--- config.mk ---
export PLATFORM = ihp-sg13g2
export DESIGN_NAME = hilo_mult_seq_flat
export DESIGN_NICKNAME = d
export VERILOG_FILES = /design/src/rtl/hilo_mult_seq_if.sv /design/src/rtl/hilo_mult_seq.sv /design/src/flat_wrapper.sv
export SDC_FILE = /design/constraint.sdc
export NUM_CORES = 1
export LEC_CHECK = 0
export ABC_AREA = 1
export BUFFER_PORTS_ARGS = -buffer_cell sg13g2_buf_2
export CORE_MARGIN = 20
export CORE_UTILIZATION = 61
export CTS_BUF_LIST = sg13g2_buf_8
export CTS_CLUSTER_SIZE = 6
export DETAILED_ROUTE_END_ITERATION = 16
export GPL_ROUTABILITY_DRIVEN = 0
export PLACE_DENSITY = 0.84
export RECOVER_POWER = 100
export SYNTH_ARGS = -nofsm -noshare
export SYNTH_HDL_FRONTEND = slang
export SYNTH_SLANG_ARGS = --single-unit
--- constraint.sdc ---
create_clock -name clk -period 4.45 [get_ports clk]
set_input_delay 0.6675 -clock clk [delete_from_list [all_inputs] [get_ports clk]]
set_output_delay 0.6675 -clock clk [all_outputs]
set_load 0.005 [all_outputs]
--- src/rtl/hilo_mult_seq_if.sv ---
// hilo_mult_seq_if: issue/readback bundle between the EX-stage control
// decode (master) and the iterative HI/LO multiplier (slave).
interface hilo_mult_seq_if #(
   parameter int WIDTH = 32
);
   logic             start;
   logic             is_signed;
   logic [WIDTH-1:0] op_a;
   logic [WIDTH-1:0] op_b;
   logic             rd_hi_req;
   logic             rd_lo_req;
   logic             busy;
   logic             done;
   logic             stall_FETCH;
   logic [WIDTH-1:0] hi;
   logic [WIDTH-1:0] lo;

   modport master (
      output start, is_signed, op_a, op_b, rd_hi_req, rd_lo_req,
      input  busy, done, stall_FETCH, hi, lo
   );

   modport slave (
      input  start, is_signed, op_a, op_b, rd_hi_req, rd_lo_req,
      output busy, done, stall_FETCH, hi, lo
   );
endinterface

--- src/rtl/hilo_mult_seq.sv ---
// hilo_mult_seq: iterative shift-add MULT/MULTU unit owning HI/LO.
// Multiplies magnitudes one multiplier bit per cycle, then applies the
// sign in a single FIX cycle. Stalls fetch for MFHI/MFLO or a new multiply
// while busy.
// Optional feature macro: MULT_EARLY_EXIT_EN -- leave RUN as soon as the
// remaining multiplier bits are all zero, aligning the product in one shot.
module hilo_mult_seq #(
   parameter int WIDTH = 32
) (
   input  logic           clk,
   input  logic           rst,
   hilo_mult_seq_if.slave bus
);
   localparam int PW = 2*WIDTH + 1;
   localparam int CW = $clog2(WIDTH + 1);

   typedef enum logic [1:0] {S_IDLE, S_RUN, S_FIX} state_t;

   state_t             state_q, state_d;
   logic [WIDTH-1:0]   mcand_q, mcand_d;
   logic [PW-1:0]      prod_q,  prod_d;
   logic [CW-1:0]      cnt_q,   cnt_d;
   logic               neg_q,   neg_d;
   logic               busy_q,  busy_d;
   logic               done_q,  done_d;
   logic [WIDTH-1:0]   hi_q,    hi_d;
   logic [WIDTH-1:0]   lo_q,    lo_d;
   logic [PW-1:0]      run_acc;
   logic [2*WIDTH-1:0] result;

   // Two's-complement magnitude; 0x80..0 maps to 2^(WIDTH-1) unsigned.
   function automatic logic [WIDTH-1:0] magnitude(input logic [WIDTH-1:0] v,
                                                  input logic             sgn);
      return (sgn && v[WIDTH-1]) ? (~v + 1'b1) : v;
   endfunction

   // Restore the product sign across the full 2W-bit result.
   function automatic logic [2*WIDTH-1:0] apply_sign(input logic [2*WIDTH-1:0] p,
                                                     input logic               n);
      return n ? (~p + 1'b1) : p;
   endfunction

`ifdef MULT_EARLY_EXIT_EN
   logic [WIDTH-1:0] rest_mask;
   logic [CW-1:0]    rem_cnt;
   // Multiplier bits still unconsumed after this cycle's shift, and how far
   // the product must still move to reach its final alignment.
   assign rest_mask = {WIDTH{1'b1}} >> (cnt_q + 1'b1);
   assign rem_cnt   = CW'(WIDTH - 1) - cnt_q;
`endif

   assign result = apply_sign(prod_q[2*WIDTH-1:0], neg_q);

   // Next-state, datapath step and output-register inputs.
   always_comb begin
      state_d = state_q;
      mcand_d = mcand_q;
      prod_d  = prod_q;
      cnt_d   = cnt_q;
      neg_d   = neg_q;
      hi_d    = hi_q;
      lo_d    = lo_q;
      done_d  = 1'b0;
      run_acc = prod_q;
      case (state_q)
         S_IDLE: begin
            if (bus.start) begin
               mcand_d = magnitude(bus.op_a, bus.is_signed);
               prod_d  = {{(WIDTH+1){1'b0}}, magnitude(bus.op_b, bus.is_signed)};
               neg_d   = bus.is_signed & (bus.op_a[WIDTH-1] ^ bus.op_b[WIDTH-1]);
               cnt_d   = '0;
               state_d = S_RUN;
            end
         end
         S_RUN: begin
            if (prod_q[0])
               run_acc[2*WIDTH:WIDTH] = prod_q[2*WIDTH:WIDTH] + {1'b0, mcand_q};
            run_acc = run_acc >> 1;
            cnt_d   = cnt_q + 1'b1;
            if (cnt_q == CW'(WIDTH - 1)) begin
               state_d = S_FIX;
            end
`ifdef MULT_EARLY_EXIT_EN
            else if ((run_acc[WIDTH-1:0] & rest_mask) == '0) begin
               run_acc = run_acc >> rem_cnt;
               state_d = S_FIX;
            end
`endif
            prod_d = run_acc;
         end
         S_FIX: begin
            hi_d    = result[2*WIDTH-1:WIDTH];
            lo_d    = result[WIDTH-1:0];
            done_d  = 1'b1;
            state_d = S_IDLE;
         end
         default: state_d = S_IDLE;
      endcase
      busy_d = (state_d != S_IDLE);
   end

   // State and HI/LO registers; reset aborts any multiply without a write.
   always_ff @(posedge clk) begin
      if (rst) begin
         state_q <= S_IDLE;
         mcand_q <= '0;
         prod_q  <= '0;
         cnt_q   <= '0;
         neg_q   <= 1'b0;
         busy_q  <= 1'b0;
         done_q  <= 1'b0;
         hi_q    <= '0;
         lo_q    <= '0;
      end else begin
         state_q <= state_d;
         mcand_q <= mcand_d;
         prod_q  <= prod_d;
         cnt_q   <= cnt_d;
         neg_q   <= neg_d;
         busy_q  <= busy_d;
         done_q  <= done_d;
         hi_q    <= hi_d;
         lo_q    <= lo_d;
      end
   end

   assign bus.busy        = busy_q;
   assign bus.done        = done_q;
   assign bus.hi          = hi_q;
   assign bus.lo          = lo_q;
   assign bus.stall_FETCH = busy_q & (bus.start | bus.rd_hi_req | bus.rd_lo_req);

endmodule

--- src/flat_wrapper.sv ---
// flat-port wrapper written by rule: the top's interface ports become plain ports
module hilo_mult_seq_flat 
#(
   parameter int WIDTH = 32
)
  (clk, rst, bus_start, bus_is_signed, bus_op_a, bus_op_b, bus_rd_hi_req, bus_rd_lo_req, bus_busy, bus_done, bus_stall_FETCH, bus_hi, bus_lo);
  hilo_mult_seq_if #(.WIDTH(WIDTH)) bus_i ();
  input  logic clk;
  input  logic rst;
  input wire logic [$bits(bus_i.start)-1:0] bus_start;
  input wire logic [$bits(bus_i.is_signed)-1:0] bus_is_signed;
  input wire logic [$bits(bus_i.op_a)-1:0] bus_op_a;
  input wire logic [$bits(bus_i.op_b)-1:0] bus_op_b;
  input wire logic [$bits(bus_i.rd_hi_req)-1:0] bus_rd_hi_req;
  input wire logic [$bits(bus_i.rd_lo_req)-1:0] bus_rd_lo_req;
  output wire logic [$bits(bus_i.busy)-1:0] bus_busy;
  output wire logic [$bits(bus_i.done)-1:0] bus_done;
  output wire logic [$bits(bus_i.stall_FETCH)-1:0] bus_stall_FETCH;
  output wire logic [$bits(bus_i.hi)-1:0] bus_hi;
  output wire logic [$bits(bus_i.lo)-1:0] bus_lo;
  assign bus_i.start = bus_start;
  assign bus_i.is_signed = bus_is_signed;
  assign bus_i.op_a = bus_op_a;
  assign bus_i.op_b = bus_op_b;
  assign bus_i.rd_hi_req = bus_rd_hi_req;
  assign bus_i.rd_lo_req = bus_rd_lo_req;
  assign bus_busy = bus_i.busy;
  assign bus_done = bus_i.done;
  assign bus_stall_FETCH = bus_i.stall_FETCH;
  assign bus_hi = bus_i.hi;
  assign bus_lo = bus_i.lo;
  hilo_mult_seq #(.WIDTH(WIDTH)) u_core (.clk(clk), .rst(rst), .bus(bus_i));
endmodule
Word level (Yosys, flattened, before mapping)
Index checks and enable logic that the tools add are counted.
- add/sub/neg operators: 5
- bitwise operators: 8
- reduce and logical (&&, ||, !) cells: 7
- multiplexer cells: 12
- equal/unequal tests: 4
- operator list (cell ; count):
    65-bit one-hot mux with 2 select lines ; 1
    65-bit two-way mux ; 1
    32-bit by 1-bit adder with 32-bit output (second input constant) ; 2
    64-bit by 1-bit adder with 64-bit output (second input constant) ; 1
    32-bit two-way mux ; 2
    64-bit two-way mux ; 1
    32-bit inverter ; 2
    64-bit inverter ; 1
    33-bit by 32-bit adder with 33-bit output ; 1
    33-bit two-way mux ; 1
    6-bit one-hot mux with 2 select lines ; 1
    6-bit by 1-bit adder with 6-bit output (second input constant) ; 1
    6-bit by 5-bit equality test with 1-bit output (second input constant) ; 1
    6-bit two-way mux ; 1
    2-bit two-way mux ; 2
    2-bit one-hot mux with 2 select lines ; 1
    2-bit AND reduction ; 2
    2-bit nonzero test ; 2
    1-bit bitwise AND ; 2
    2-bit by 1-bit equality test with 1-bit output (second input constant) ; 1
    2-bit equality test (second input constant) ; 1
    1-bit logical AND ; 2
    2-bit logical NOT ; 1
    2-bit inequality test (second input constant) ; 1
    other kinds (3) ; 4
- logic and storage cells: 45
- output and inout port bits: 67
- register bits after elaboration: 172
- input port bits: 70

Depth between registers and ports, before layout
- word-level depth: 5
- mapped depth: 37
- mapped depth without buffers: 36

Worst setup path after synthesis
No wires, ideal clock.
- path kind: input-to-reg
- from: input bus_op_b[1]
- to: register u_core.prod_q[31]
- required time: 4.312 ns
- stages: 29
- setup slack: 1.150 ns
- arrival time: 3.162 ns
- path through: inv_1 > nand3_1 > or2_1 > nor2_1 > nand2b_1 > nor2_1 > nand2b_1 > or2_1 > nor2_1 > nand2b_1 > nor2_1 > nand2b_1 > nor3_1 > nand2b_1 > nor2_1 > nand2b_1 > nor3_1 > nand2b_1 > nor2_1 > nand2b_1 > nor3_1 > nand2b_1 > nor2_1 > nand2_1 > nor2_1 > nand2b_1 > o21ai_1 > nand3_1 > a221oi_1
- word-level cells in the longest chain between the ends: 5
- RTL lines (item ; line ; RTL):
    start: declaration ; flat_wrapper.sv:13 ; input wire logic [$bits(bus_i.op_b)-1:0] bus_op_b;
    32-bit inverter ; hilo_mult_seq.sv:34 ; return (sgn && v[WIDTH-1]) ? (~v + 1'b1) : v;
    32-bit by 1-bit adder with 32-bit output ; hilo_mult_seq.sv:34 ;
    32-bit two-way mux ; hilo_mult_seq.sv:34 ;
    65-bit two-way mux ; hilo_mult_seq.sv:67 ; if (bus.start) begin
    65-bit one-hot mux with 2 select lines ; hilo_mult_seq.sv:65 ; case (state_q)
    end signal: assignment ; hilo_mult_seq.sv:117 ; prod_q <= prod_d;
    end: declaration ; hilo_mult_seq.sv:21 ; logic [PW-1:0] prod_q, prod_d;
No other way between the ends. The select of a mux whose other input is x is not followed.
A chain may end at the register's enable or synchronous reset.

Worst setup path in the final report
- from: register u_core.prod_q[1]
- to: register u_core.hi_q[31] (netlist: u_core.bus.hi[31])
- word-level cells in the longest chain between the ends: 3
- RTL lines (item ; line ; RTL):
    64-bit inverter ; hilo_mult_seq.sv:40 ; return n ? (~p + 1'b1) : p;
    64-bit by 1-bit adder with 64-bit output ; hilo_mult_seq.sv:40 ;
    64-bit two-way mux ; hilo_mult_seq.sv:40 ;
    end signal: assignment ; hilo_mult_seq.sv:122 ; hi_q <= hi_d;
    end: declaration ; hilo_mult_seq.sv:26 ; logic [WIDTH-1:0] hi_q, hi_d;
No other way between the ends.

==> results.sh <==
export IMPL_port_buffers=136
export IMPL_worst_r2r_startpoint="u_core.prod_q[1]"
export IMPL_synthDominantAreaCellType="sg13g2_dfrbpq_1"
export IMPL_critPathMaxFanout=6
export IMPL_synth_mux_area_fraction_pct=0
export IMPL_max_freq_mhz=251
export IMPL_drt_initial_drc_count=688
export IMPL_timing_max_transition_violations_final=0
export IMPL_grt_max_degree=17
export IMPL_violated_checks="max-fanout violations"
export IMPL_chip_width_um=220
export IMPL_ff_to_ff_path_depth=27
export IMPL_quantity_of_gates_resized_following_cts=0
export IMPL_clk_latency_ps=310
export IMPL_io_pin_count=137
export IMPL_power_leakage_nw=637
export IMPL_hpwlAfterDp_um=32600
export IMPL_synth_most_common_cell="sg13g2_nand2_1"
export IMPL_synth_simple_gate_area_share_pct=22.2
export IMPL_dominant_combinational_cell_family_by_area_after_synthesis="simple AND/OR/NAND/NOR gates"
export IMPL_area_growth_syn_to_layout_pct=18.2
export IMPL_ys_ff_latch=171
export IMPL_power_per_cell_area_mw_per_mm2=163
export IMPL_required_time_at_the_worst_slack_endpoint_ps=4620
export IMPL_drt_pre_antenna_iters=5
export IMPL_route_metal3_wl_um=17600
export IMPL_synth_xor_xnor_area_share_pct=8.85
export IMPL_design_core_area_sq_mm=0.0320
export IMPL_grt_first_pass_wirelength_um=64400
export IMPL_ir_worst_vdd_v=0.00743
export IMPL_grt_setup_unrepaired="no"
export IMPL_metal2Wirelength_um=21900
export IMPL_global_route_usage_total_pct=11.2
export IMPL_synth_commonest_cells="284 x sg13g2_nand2_1, 175 x sg13g2_a21oi_1, 171 x sg13g2_dfrbpq_1"
export IMPL_timing_max_slew_rel_slack_pct=83.5
export IMPL_worstReg2RegEnd="u_core.bus.hi[31]"
export IMPL_hold_buffers=0
export IMPL_initial_utilization_pct=62.1
export IMPL_global_route_total_overflow=0
export IMPL_reg2reg_setup_slack_ps=470
export IMPL_status="complete, but fails checks"
export IMPL_fin_crit_ps=3980
export IMPL_synthesis_yosys_warnings=1
export IMPL_timing_clock_skew_ps=6.82
export IMPL_drive_above_1_share_pct=7.41
export IMPL_number_of_well_taps=0
export IMPL_final_critical_path_share_of_the_clock_period_pct=89.5
export IMPL_final_core_utilization_pct=73.3
export IMPL_postCtsSetupRepairBufs=0
export IMPL_post_dp_cell_area_sq_mm=0.0224
export IMPL_final_number_of_setup_violating_endpoints=0
export IMPL_clkSlewWorstSetupHoldPaths_ps=30
export IMPL_drt_antenna_violating_nets=0
export IMPL_syn_area_sq_mm=0.0198
export IMPL_yosys_area_top_type_share_pct=42.2
export IMPL_hold_violations=0
export IMPL_drv_fanout=1
export IMPL_remaining_routing_drc_violations=0
export IMPL_worstSetupEndpoint="u_core.bus.hi[31]"
export IMPL_clock_tree_root_cell="sg13g2_buf_8"
export IMPL_start_kind="flop"
export IMPL_cp_end_kind="flop"
export IMPL_synth_seq_area_share_pct=42.2
export IMPL_dominantRegCellSynth="sg13g2_dfrbpq_1"
export IMPL_wl_metal4_um=1640
export IMPL_totalWireLength_um=41100
export IMPL_finalInstanceArea_sq_mm=0.0235
export IMPL_cts_sinks=171
export IMPL_chipHeight_um=220
export IMPL_synth_top_cells_by_area="sg13g2_dfrbpq_1 42%, sg13g2_nand2_1 10%, sg13g2_a21oi_1 8.0%, sg13g2_xnor2_1 6.8%, sg13g2_o21ai_1 5.3%"
export IMPL_fp_dieArea_sq_mm=0.0486
export IMPL_routed_wire_per_std_cell_um=22.2
export IMPL_postSynthAreaPerCell_sq_um=13.5
export IMPL_setup_tns_ps=0
export IMPL_placement_rows=47
export IMPL_num_vias=10500
export IMPL_crit_arrival_ps=4160
export IMPL_clock_tree_htree_level_count=5
export IMPL_max_cap_viol_count=0
export IMPL_cts_tree="built"
export IMPL_synth_cells=1471
export IMPL_antenna_diode_count=0
export IMPL_grt_antenna_before_repair=0
export IMPL_netlist_cell_type_count=34
export IMPL_fin_hold_ws_ps=307
export IMPL_via_density_per_instance=5.69
export IMPL_synth_compound_area_share_pct=19.6
export IMPL_cts_inserted_buffers=49
export IMPL_crit_path_start="u_core.prod_q[1]"
export IMPL_timing_hold_worst_class="flop to flop"
export IMPL_first_global_vias=10300
export IMPL_timing_worst_setup_path_type="flop to flop"
export IMPL_num_nets_final=1911
export IMPL_clock_path_buffers=3
export IMPL_timing_worst_slew_pin_value_ps=413
[registers in the layout, indices dropped and copies added, names as in the netlist]
name,cells
u_core.bus.lo,32
u_core.bus.busy,1
u_core.cnt_q,6
u_core.bus.done,1
u_core.mcand_q,32
u_core.state_q,2
u_core.bus.hi,32
u_core.neg_q,1
u_core.prod_q,64
[worst max-delay path, stage by stage, from the launching register on]
cell	delay, ps
sg13g2_dfrbpq_1	260
sg13g2_inv_8	40
sg13g2_nand4_1	170
sg13g2_nor2_2	100
sg13g2_nand2_2	70
sg13g2_nor2_2	80
sg13g2_nand3_1	130
sg13g2_nor2_1	120
sg13g2_nand2_2	80
sg13g2_nor2_2	70
sg13g2_nand2_2	70
sg13g2_nor2_2	70
sg13g2_nand2_2	70
sg13g2_nor3_2	100
sg13g2_nand2b_2	70
sg13g2_nor2_2	70
sg13g2_nand2_2	90
sg13g2_nor3_2	130
sg13g2_nand4_1	260
sg13g2_nor3_2	170
sg13g2_nand4_1	310
sg13g2_nor3_2	220
sg13g2_nand4_1	410
sg13g2_nor3_2	260
sg13g2_nand4_1	170
sg13g2_nand2_1	90
sg13g2_xnor2_1	100
sg13g2_a21oi_1	80
[per-stage QoR]
stage	cells	setup WS [ps]	total power, mW
CTS	1850	526	3.82
detailed placement	1790	481	2.55
global route	1850	54.0	3.94
finish	1850	467	3.82
global placement	1790	654	2.54
floorplan	1641	1150	2.44
[metal layers]
metal,track usage (%),vias up,share of wire (%)
Metal5,0,-,0
Metal4,0.101,0,4.0
Metal3,17.0,334,43
Metal2,29.0,4621,53
Metal1,-,5570,-
[cell usage in the layout, fill, tap and decap left out, drive strengths merged]
cell type,count
a21o,18
a21oi,176
a221oi,2
a22oi,89
and2,2
and3,2
buf,289
dfrbpq,171
inv,140
nand2,292
nand2b,41
nand3,39
nand3b,4
nand4,6
nor2,135
nor2b,8
nor3,19
nor4,5
o21ai,117
or2,3
tiehi,171
xnor2,93
xor2,28
[where the power goes]
group          internal (mW)  total [mW]  switching [mW]
clock                  0.813        1.28           0.463
sequential              2.15        2.18          0.0350
combinational          0.134       0.361           0.227
total                   3.09        3.82           0.726
[how the worst min path moves through the flow]
stage | from | to | slack [ps] | depth (start not counted)
floorplan | u_core.cnt_q[5] | u_core.cnt_q[5] | 280 | 2
global placement | u_core.bus.lo[14] | u_core.bus.lo[14] | 300 | 2
detailed placement | u_core.bus.hi[13] | u_core.bus.hi[13] | 300 | 2
CTS | u_core.bus.lo[8] | u_core.bus.lo[8] | 310 | 2
global route | u_core.bus.lo[25] | u_core.bus.lo[25] | 320 | 2
finish | u_core.bus.lo[26] | u_core.bus.lo[26] | 310 | 2
[final cells by class]
class	count	area, sq um
clock buffer	49	1160
clock inverter	11	59.9
fill	1580	8520
inverter	129	719
multi-input combinational	1079	10000
sequential	171	8380
tie	171	1240
timing repair buffer	240	1860
[kinds of logic after synthesis]
| family | after synthesis |
|---|---|
| DFF | 171 |
| other | 1 |
| xor gates and xnor gates | 121 |
| AOI/OAI and AO/OA | 402 |
| and+or+nand+nor | 556 |
| buffers and inverters | 220 |
(Power assumes the default switching activity.)
